### src/rtl/sipo_frame_collector.sv
// sipo_frame_collector: gathers NUM_WORDS-beat serial bursts into a double-buffered parallel frame
module sipo_frame_collector #(
  parameter int DATA_W    = 9,
  parameter int NUM_WORDS = 16,
  parameter int IDX_W     = $clog2(NUM_WORDS)
) (
  input  logic              clk,
  input  logic              reset,
  input  logic [DATA_W-1:0] serial_in,
  input  logic              serial_valid,
  input  logic              frame_ready,
  output logic [DATA_W-1:0] data_out [NUM_WORDS],
  output logic              frame_valid,
  output logic              overflow,
  output logic              runt
);
  typedef enum logic [1:0] {S_COLLECT, S_STALL, S_RESYNC} state_t;
  localparam logic [IDX_W-1:0] LAST = IDX_W'(NUM_WORDS - 1);
  state_t            r_state;
  logic [IDX_W-1:0]  r_idx;
  logic [DATA_W-1:0] r_cap [NUM_WORDS];
  logic              w_accept;
  assign w_accept = frame_valid && frame_ready;
  // capture beats, hand frames to the output register, and drop beats while the double buffer is full
  always_ff @(posedge clk or posedge reset) begin
    if (reset) begin
      r_state     <= S_COLLECT;
      r_idx       <= '0;
      frame_valid <= 1'b0;
      overflow    <= 1'b0;
      runt        <= 1'b0;
      for (int i = 0; i < NUM_WORDS; i++) begin
        r_cap[i]    <= '0;
        data_out[i] <= '0;
      end
    end else begin
      overflow <= 1'b0;
      runt     <= 1'b0;
      if (w_accept) frame_valid <= 1'b0;
      case (r_state)
        S_COLLECT: begin
          if (serial_valid) begin
            r_cap[r_idx] <= serial_in;
            r_idx        <= r_idx + 1'b1;
            if (r_idx == LAST) begin
              if (!frame_valid || frame_ready) begin
                for (int i = 0; i < NUM_WORDS; i++)
                  data_out[i] <= (IDX_W'(i) == LAST) ? serial_in : r_cap[i];
                frame_valid <= 1'b1;
              end else begin
                r_state <= S_STALL;
              end
            end
          end else if (r_idx != '0) begin
            runt  <= 1'b1;
            r_idx <= '0;
          end
        end
        S_STALL: begin
          overflow <= serial_valid;
          if (w_accept) begin
            data_out    <= r_cap;
            frame_valid <= 1'b1;
            r_state     <= S_RESYNC;
          end
        end
        default: begin
          overflow <= serial_valid;
          if (!serial_valid) r_state <= S_COLLECT;
        end
      endcase
    end
  end
endmodule

### config.mk
export PLATFORM = asap7
export DESIGN_NAME = sipo_frame_collector
export DESIGN_NICKNAME = d
export VERILOG_FILES = /design/src/rtl/sipo_frame_collector.sv
export SDC_FILE = /design/constraint.sdc
export NUM_CORES = 1
export LEC_CHECK = 0
export BUFFER_PORTS_ARGS = -buffer_cell BUFx2_ASAP7_75t_R
export CAP_MARGIN = 5
export CORE_MARGIN = 1.5
export CORE_UTILIZATION = 48
export CORNER = TC
export CTS_BUF_LIST = BUFx8_ASAP7_75t_R
export DETAILED_ROUTE_END_ITERATION = 8
export GPL_ROUTABILITY_DRIVEN = 0
export PLACE_DENSITY = 0.67
export SYNTH_ARGS = -nofsm -noshare
export SYNTH_HDL_FRONTEND = slang
export SYNTH_SLANG_ARGS = --single-unit
### constraint.sdc
# times in ps, capacitances in fF
create_clock -name clk -period 2630 [get_ports clk]
set_input_delay 526 -clock clk [delete_from_list [all_inputs] [get_ports clk]]
set_output_delay 526 -clock clk [all_outputs]
set_load 2 [all_outputs]
==> results of run 1 <==
## power groups by stage
stage | clock network (mW) | registers, mW | logic (mW)
CTS | 0.107 | 0.169 | 0.0534
global placement | 0 | 0.171 | 0.0524
global route | 0.112 | 0.170 | 0.0567
finish | 0.106 | 0.169 | 0.0538
detailed placement | 0 | 0.172 | 0.0529
floorplan | 0 | 0.172 | 0.0502
## per-stage QoR
step | power (mW) | setup WS (ps)
finish | 0.3291 | 1746
global route | 0.3384 | 1751
CTS | 0.3293 | 1770
detailed placement | 0.2246 | 1688
global placement | 0.2238 | 1696
floorplan | 0.2217 | 1282
## worst max-delay path by stage
stage	start	to	slack (ps)	cells after the start
6_report	serial_valid	data_out[19]$_DFFE_PP0P_	1746	6
5_1_grt	serial_valid	data_out[34]$_DFFE_PP0P_	1751	6
4_1_cts	serial_valid	data_out[20]$_DFFE_PP0P_	1770	6
3_5_place_dp	serial_valid	data_out[20]$_DFFE_PP0P_	1688	6
3_3_place_gp	serial_valid	data_out[20]$_DFFE_PP0P_	1696	6
2_1_floorplan	reset	data_out[0]$_DFFE_PP0P_	1282	1
## sequential cells by signal, indices dropped and copies added (netlist names)
name / flops
frame_valid: 1
r_idx: 4
runt: 1
r_cap: 144
data_out: 144
r_state: 2
overflow: 1
## kinds of logic (layout without fill, tap and decap cells)
logic type             after synthesis  after routing  share of synthesized area, %
buffers and inverters              261            392                         8.538
AO/OA/AOI/OAI                      311            311                         17.37
flip-flops                         297            297                         58.45
other                                1            297                       0.02271
AND/OR/NAND/NOR                    332            332                         15.62
## area by class of cell
cell class	instances	area share (%)
flip-flops and latches	297	50.62
multi-input cells	643	28.57
clock buffers	45	3.540
well taps	146	1.914
clock inverters	13	0.4196
inverters	166	3.291
repair buffers	168	5.802
tie cells	297	5.841
## cells in the final DEF (no fill, tap or decap), types with 2 or more instances in the layout
master,netlist,final
OR5x1,6,6
OR2x2,2,2
AND3x1,153,153
BUFx8,0,45
AO21x1,24,24
AOI21x1,137,137
BUFx2,45,159
INVx1,165,172
NAND3x1,4,4
OR4x1,8,8
INVx3,0,2
OAI21x1,4,4
DFFASRHQNx1,297,297
BUFx3,21,6
NOR2x1,2,2
NAND2x1,148,148
OR3x1,4,4
INVx2,1,3
TIEHIx1,1,297
OA21x2,145,145
## routing by layer
layer | wire length [um] | part of all wire (%)
M2 | 1608 | 39
M3 | 2016 | 49
M4 | 407 | 9.8
M5 | 107 | 2.6
M6 | 0 | 0
M7 | 0 | 0
==> flow_metrics.tcl, run 1 <==
set metrics [dict create \
    status "completed" \
    dieArea_um2 530.5 \
    fmax_mhz 1131 \
    grt_pass1_vias 11100 \
    grt_busiest_layer "M2" \
    ctsHoldBuffers 0 \
    crit_slowest_cell "AOI21x1" \
    r2r_end "data_out[19]$_DFFE_PP0P_" \
    min_delay_worst_endpoint "data_out[14]$_DFFE_PP0P_" \
    pwr-share-comb_pct 16.3 \
    cts_root_buf "BUFx8" \
    setup_viol 0 \
    port-buffer-count 159 \
    multi_input_comb_area_um2 63.54 \
    crit_type "in -> reg" \
    crit_family "compound AO/OA/AOI/OAI gates" \
    die_x_um 23.03 \
    p_sw_uw 90.56 \
    fin_crit_sh_pct 33.61 \
    m2_usage_pct 23.34 \
    p_int_uw 238.4 \
    p_per_area_nw_per_um2 1480 \
    synth_area_um2 192.6 \
    cts_tree "done" \
    final_nets 1623 \
    cp_data_arrival_time_ps 937 \
    cap_violations 0 \
    fin_area_um2 222.4 \
    place_inst 1716 \
    maxSlewViolCount 0 \
    routed-via-count 12680 \
    reg2regPathDepth 5 \
    reg2reg_from "r_state[1]$_DFFE_PP0P_" \
    dieHeight_um 23.03 \
    clk_latency_ps 81 \
    cts_buffer_depth 3 \
    cp_common_cell "AOI21x1" \
    grt_max_degree 151 \
    gr-total-overflow 0 \
    cellLeakagePower_nw 176.5 \
    m3_usage_pct 17.92 \
    r2r_slack_ps 2072 \
    fin_util_pct 56.48 \
    critical_path.startpoint_type "primary input" \
    viasPerCell 7.144 \
    power_frac_seq_pct 51.3 \
    tightest_slew_ps 260.7 \
    ys_async_sr_fraction_pct 100.0 \
    period_minus_slack_ps 883.9 \
    sw_frac_of_total_pct 27.51 \
    drc 0 \
    synth_top_area_share_pct 58.45 \
    yosysSeqAreaShare_pct 58.45 \
    post_dp_cell_area_um2 213.2 \
    coreArea_um2 393.8 \
    cp_max_fo 52 \
    rsz0062_at_grt "no" \
    clk_pin_slew_worst_paths_ps 15 \
    antenna_left 0 \
    use_m4_pct 2.191 \
    synth-seq-cells 297 \
    crit_path_cell_trace "BUFx2 -> NAND3x2 -> OR2x2 -> AOI21x1 -> BUFx3 -> AOI21x1" \
    finalHoldViolations 0 \
    synth_most_common_cell "DFFASRHQNx1" \
    clock_sinks 297 \
    start_util_pct 48.91 \
    dr.pass1.iters 4 \
    ys_warn_count 1 \
    htree_levels 2 \
    io_pins 160 \
    cts-resized-gates 0 \
    hpwl_um 2455 \
    grt_pass1_wl_um 6356 \
    cts-buffers-inserted 37 \
    fin_worst_skew_ps 4.541 \
    fill_cells 2138 \
    yosysTopAreaCell "DFFASRHQNx1" \
    worst-path-buf-inv 2 \
    syn_area_per_cell_um2 0.1602 \
    ys.flop_type "DFFASRHQNx1" \
    first_iter_violations 311 \
    hp-class "reg -> reg" \
    drive_above_1_share_pct 22.77 \
    cp-end-kind "flop" \
    netlist_instances 1202 \
    ir_drop_mv 0.5376 \
    hold_start "r_cap[14]$_DFFE_PP0P_" \
    yosys-top-cells-area "DFFASRHQNx1 58%, AOI21x1 8.3%, OA21x2 7.7%" \
    setup_tns_ps 0 \
    synth_common_cells "297 x DFFASRHQNx1, 165 x INVx1, 153 x AND3x1, 148 x NAND2x1, 145 x OA21x2" \
    drt-total-wl_um 4140 \
    ys_types 27 \
    max-slew-margin-rel_pct 18.53 \
    clock_power_share_pct 32.3 \
    wl_per_cell_um 2.332 \
    hold_depth 1 \
    n_antenna_cell 0 \
    layout.area.seq_um2 112.6 \
    required_ps 2684 \
    cts_post_setup_buffers_inserted 0 \
    whs_ps 55.20 \
    final_cells 1775 \
    slowest_delay_ps 88 \
    syn2layout_area_growth_pct 15.46 \
    rows 73 \
    track_usage_pct 9.215 \
]
(Power assumes the default switching activity.)
==> run 2: changes to the inputs <==
- ABC_AREA: default -> 1
- PLACE_DENSITY: 0.67 -> 0.66
- clock period: 2630 -> 900 ps (I/O delays scaled with it)
==> run 2 against run 1 <==
Against the previous run: the run now ends with slew limit unresolved; routed wire length grew 16%; sequential power rose to 3.9 times the previous value; power rose to 5.0 times the previous value; synthesized cell count up 28%; die area is 19% higher; global-route usage shrank 0.11 points; count of clock-buffer cells in the layout increased by 5; critical endpoint is now data_out[106]$_DFFE_PP0P_.
==> flow_metrics.tcl, run 2 <==
set metrics [dict create \
    cellLeakagePower_nw 169.9 \
    clock_power_share_pct 20.2 \
    netlist_instances 1535 \
    start_util_pct 48.75 \
    yosysTopAreaCell "DFFASRHQNx1" \
    synth_top_area_share_pct 47.70 \
    synth_most_common_cell "OAI21x1" \
    coreArea_um2 484.2 \
    htree_levels 2 \
    final_nets 1949 \
    rows 81 \
    clk_latency_ps 84 \
    gr-total-overflow 0 \
    fin_worst_skew_ps 4.884 \
    clk_pin_slew_worst_paths_ps 15 \
    first_iter_violations 245 \
    reg2reg_from "r_state[0]$_DFFE_PP0P_" \
    violations "slew limit" \
    status "finished with violations" \
    dieHeight_um 25.18 \
    cp-end-kind "flop" \
    sw_frac_of_total_pct 39.74 \
    syn2layout_area_growth_pct 13.42 \
    period_minus_slack_ps 652.0 \
    fmax_mhz 1534 \
    setup_tns_ps 0 \
    critical_path.startpoint_type "flop" \
    cts_root_buf "BUFx8" \
    rsz0062_at_grt "no" \
    crit_type "reg -> reg" \
    layout.area.seq_um2 112.6 \
    wl_per_cell_um 2.259 \
    n_antenna_cell 0 \
    p_per_area_nw_per_um2 6153 \
    reg_top3 "data_out x144, r_cap x144, r_idx x4" \
    tightest_slew_ps 461.3 \
    hold_start "r_cap[117]$_DFFE_PP0P_" \
    synth-seq-cells 297 \
    viasPerCell 6.904 \
    fill_cells 2568 \
    cp_max_fo 118 \
    hp-class "reg -> reg" \
    synth_common_cells "312 x OAI21x1, 302 x INVx1, 297 x DFFASRHQNx1, 233 x NAND3x1, 171 x NAND2x1" \
    cts_post_setup_buffers_inserted 0 \
    clock_sinks 297 \
    antenna_left 0 \
    timing.final.ws_setup_ps 248.0 \
    finalHoldViolations 0 \
    track_usage_pct 9.106 \
    p_total_mw 1.647 \
    yosys-top-cells-area "DFFASRHQNx1 48%, NAND3x1 16%, OAI21x1 15%" \
    grt_pass1_wl_um 7476 \
    p_sw_uw 654.6 \
    synth_area_um2 236.1 \
    power_frac_seq_pct 40.1 \
    ctsHoldBuffers 0 \
    die_x_um 25.18 \
    pre_cts_slack_ps 255.8 \
    final_common_cell "INVx1" \
    yosysSeqAreaShare_pct 47.70 \
    grt_pass1_vias 13240 \
    ys_warn_count 1 \
    final_cell_mix "317 x INVx1, 312 x OAI21x1, 297 x DFFASRHQNx1, 297 x TIEHIx1, 233 x NAND3x1" \
    setup_viol 0 \
    ys_async_sr_fraction_pct 100.0 \
    pwr-share-comb_pct 39.7 \
    routed-via-count 14670 \
    ys_types 30 \
    fin_crit_sh_pct 72.44 \
    startpoint "r_state[0]$_DFFE_PP0P_" \
    grt_max_degree 153 \
    dieArea_um2 633.8 \
    required_ps 962 \
    port-buffer-count 159 \
    cts-buffers-inserted 39 \
    p_int_uw 992.5 \
    cts_tree "done" \
    syn_area_per_cell_um2 0.1538 \
    hpwl_um 3060 \
    drc 0 \
    dr.pass1.iters 6 \
    ys.flop_type "DFFASRHQNx1" \
    cts-resized-gates 0 \
    ir_drop_mv 2.005 \
    drive_above_1_share_pct 13.75 \
    maxSlewViolCount 127 \
    cap_violations 0 \
    cp_data_arrival_time_ps 714 \
    cts_buffer_depth 3 \
    drt-total-wl_um 4800 \
    io_pins 160 \
    multi_input_comb_area_um2 99.74 \
    max-slew-margin-rel_pct -44.16 \
]
-- run 2: cell count changes after synthesis, sizes merged, moves of 20 or more --
cell   before  now
OAI21       4  312
NAND3       5  233
AND3      153    1
INV       166  306
OA21      145    9
AOI21     137   24
NAND2     148  179
BUF        95  115
-- run 2: path summary, 6_finish.rpt --
| path | end | slack (ps) | depth (start not counted) |
|---|---|---|---|
| worst min register to register | r_cap[117]$_DFFE_PP0P_ | 56 | 1 |
| worst max register to register | data_out[106]$_DFFE_PP0P_ | 248 | 7 |
| max in group asynchronous | data_out[22]$_DFFE_PP0P_ | 561 | 3 |
| min in group asynchronous | data_out[88]$_DFFE_PP0P_ | 102 | 2 |
| worst max-delay path | data_out[106]$_DFFE_PP0P_ | 248 | 7 |
| worst min-delay path | r_cap[117]$_DFFE_PP0P_ | 56 | 1 |
-- run 2: metrics by stage --
step	hold WS (ps)	std cells	cell area [um2]	utilization (%)
2_1_floorplan	54.92	1831	249.0	-
3_3_place_gp	56.48	2055	257.2	53.13
3_5_place_dp	56.87	2055	257.2	53.13
4_1_cts	56.61	2123	266.8	55.11
5_1_grt	57.18	2125	267.7	55.29
6_report	56.39	2125	267.7	55.29
-- run 2: power by group through the flow --
stage	Clock [mW]	Sequential (mW)	Combinational (mW)
after floorplan	0	0.662	0.529
after global placement	0	0.667	0.654
after detailed placement	0	0.669	0.660
after CTS	0.338	0.660	0.662
after global routing	0.352	0.668	0.697
final	0.333	0.660	0.654
-- run 2: worst max-delay path: stages, from the launching register on --
cell and delay [ps]:
DFFASRHQNx1 125, INVx2 41, NAND2x2 48, OAI21x1 99
INVx8 125, BUFx3 95, OAI21x1 21, NAND2x1 18
-- run 2: logic make-up (layout without fill, tap and decap cells) --
| group | after synthesis | after routing | synth area share (%) |
|---|---|---|---|
| other | 1 | 297 | 0.01853 |
| buffers and inverters | 421 | 553 | 10.03 |
| DFF | 297 | 297 | 47.70 |
| AOI/OAI and AO/OA | 357 | 357 | 17.50 |
| and+or+nand+nor | 459 | 459 | 24.76 |
-- run 2: layout make-up --
class,count,share of cell area [%]
tap,162,1.765
tie,297,4.852
multi-input combinational,816,37.26
clock inverter,18,0.3213
clock buffer,50,3.268
inverter,306,5.108
timing repair buffer,179,5.375
sequential,297,42.05
-- run 2: routing by layer --
layer	wire length, um	vias to the layer above	global-route usage, %	part of all wire (%)
M1	-	5317	-	-
M2	1869	8498	21.80	39
M3	2401	708	18.37	50
M4	414	147	2.636	8.6
M5	113	0	1.836	2.4
M6	0	0	0	0
M7	0	-	0	0
==> run 3: changes to the inputs <==
- PLACE_DENSITY: 0.66 -> 0.69
- clock period: 900 -> 526 ps (I/O delays scaled with it)
==> run 3 against run 2 <==
Against the previous run: critical path type unchanged; non-clock buffer count grew 15; sequential power grew 71%; largest cell class unchanged; critical endpoint is now data_out[13]$_DFFE_PP0P_; count of clock-buffer cells in the layout shrank 1; sequential cell count is the same; global-route usage shrank 0.057 points; fmax grew 44%; register-to-register slack lost 180 ps; power grew 71%; the run now ends clean; highest routed layer unchanged; combinational power grew 73%; sequential share of layout area shrank 0.12 points; setup slack lost 180 ps.
==> flow_metrics.tcl, run 3 (synthesized netlist as in run 2, its figures left out) <==
set metrics [dict create \
    hp-class "in -> async" \
    clock_sinks 297 \
    hpwl_um 3211 \
    rsz0062_at_grt "no" \
    required_ps 601 \
    drive_above_1_share_pct 14.34 \
    whs_ps 31.65 \
    clk_pin_slew_worst_paths_ps 15 \
    max-slew-margin-rel_pct 16.81 \
    cts-buffers-inserted 38 \
    first_iter_violations 369 \
    period_minus_slack_ps 453.6 \
    reg_top3 "data_out x144, r_cap x144, r_idx x4" \
    p_per_area_nw_per_um2 10480 \
    io_pins 160 \
    final_common_cell "INVx1" \
    syn2layout_area_growth_pct 13.74 \
    cap_violations 0 \
    slowest_delay_ps 99 \
    grt_pass1_vias 13380 \
    drt-total-wl_um 4752 \
    pre_cts_slack_ps 112.4 \
    r2r_end "data_out[13]$_DFFE_PP0P_" \
    reg2reg_from "r_state[1]$_DFFE_PP0P_" \
    r2r_slack_ps 72 \
    cp_max_fo 118 \
    routed-via-count 14790 \
    ir_drop_mv 3.061 \
    cp_data_arrival_time_ps 529 \
    final_cell_mix "315 x INVx1, 312 x OAI21x1, 297 x DFFASRHQNx1, 297 x TIEHIx1, 233 x NAND3x1" \
    grt_max_degree 119 \
    maxSlewViolCount 0 \
    crit_path_cell_trace "NAND2x2 -> OAI21x1 -> BUFx10 -> BUFx3 -> NAND3x1 -> NAND2x1" \
    cts_post_setup_buffers_inserted 0 \
    fin_worst_skew_ps 4.994 \
    antenna_left 0 \
    rows 81 \
    final_nets 1963 \
    clk_latency_ps 83 \
    reg2regPathDepth 6 \
    dieArea_um2 633.8 \
    cts_buffer_depth 3 \
    crit_type "reg -> reg" \
    die_x_um 25.18 \
    fin_crit_sh_pct 86.23 \
    cp-end-kind "flop" \
    critical_path.startpoint_type "flop" \
    port-buffer-count 159 \
    tightest_slew_ps 266.2 \
    status "completed" \
    cellLeakagePower_nw 171.2 \
    setup_viol 0 \
    cts_tree "done" \
    crit_slowest_cell "DFFASRHQNx1" \
    cts_root_buf "BUFx8" \
    startpoint "r_state[1]$_DFFE_PP0P_" \
    grt_pass1_wl_um 7498 \
    drc 0 \
    fmax_mhz 2205 \
    cts-resized-gates 0 \
    n_antenna_cell 0 \
    finalHoldViolations 0 \
    track_usage_pct 9.049 \
    viasPerCell 6.924 \
    wl_per_cell_um 2.225 \
    gr-total-overflow 0 \
    ctsHoldBuffers 0 \
    coreArea_um2 484.2 \
    dr.pass1.iters 4 \
    start_util_pct 48.75 \
    dieHeight_um 25.18 \
    htree_levels 2 \
    timing.final.ws_setup_ps 72.41 \
    setup_tns_ps 0 \
]
-- run 3: cell types whose count changed in the layout (fill, tap and decap cells not counted), sizes merged --
cell  previous run  this run
BUF            229       243
INV            324       321
-- run 3: through the flow --
stage / cells / util (%) / instance area (um2) / total power [mW]
final: 2136 / 55.45 / 268.5 / 2.815
after global routing: 2136 / 55.45 / 268.5 / 2.933
after CTS: 2136 / 55.45 / 268.5 / 2.840
after detailed placement: 2072 / 53.54 / 259.2 / 2.289
after global placement: 2072 / 53.54 / 259.2 / 2.273
after floorplan: 1831 / - / 249.0 / 2.039
-- run 3: area by class of cell --
type | instances | area, um2
clock buffers | 49 | 8.573
clock inverters | 15 | 0.6707
repair buffers | 194 | 15.53
well taps | 162 | 4.724
multi-input cells | 816 | 99.74
tie cells | 297 | 12.99
inverters | 306 | 13.68
fillers | 2533 | 215.7
flip-flops and latches | 297 | 112.6
-- run 3: critical path: cells and delay by family (launching register included) --
kind | cells | cell delay (ps)
flip-flops | 1 | 99
buffers and inverters | 2 | 137
AND/OR/NAND/NOR | 3 | 109
AO/OA/AOI/OAI | 1 | 46
-- run 3: how the worst max path moves through the flow --
stage                                           end  slack, ps  cells past startpoint
final                      data_out[13]$_DFFE_PP0P_         72                      6
after global routing       data_out[13]$_DFFE_PP0P_         57                      6
after CTS                 data_out[122]$_DFFE_PP0P_        114                      6
after global placement       r_cap[111]$_DFFE_PP0P_        120                      7
after detailed placement     r_cap[109]$_DFFE_PP0P_        112                      7
after floorplan             data_out[0]$_DFFE_PP0P_         18                      1
-- run 3: power by group --
group          switching, mW  internal [mW]  leakage, nW
clock network          0.238          0.319         12.1
logic                  0.757          0.370          108
registers              0.126           1.01         51.6
-- run 3: metal layers --
| layer | GRT usage [%] | vias up | wire length, um |
|---|---|---|---|
| M2 | 22.04 | 8452 | 1807 |
| M4 | 2.539 | 142 | 468 |
| M3 | 18.04 | 853 | 2360 |
| M1 | - | 5342 | - |
| M5 | 1.785 | 0 | 115 |
| M7 | 0 | - | 0 |
| M6 | 0 | 0 | 0 |
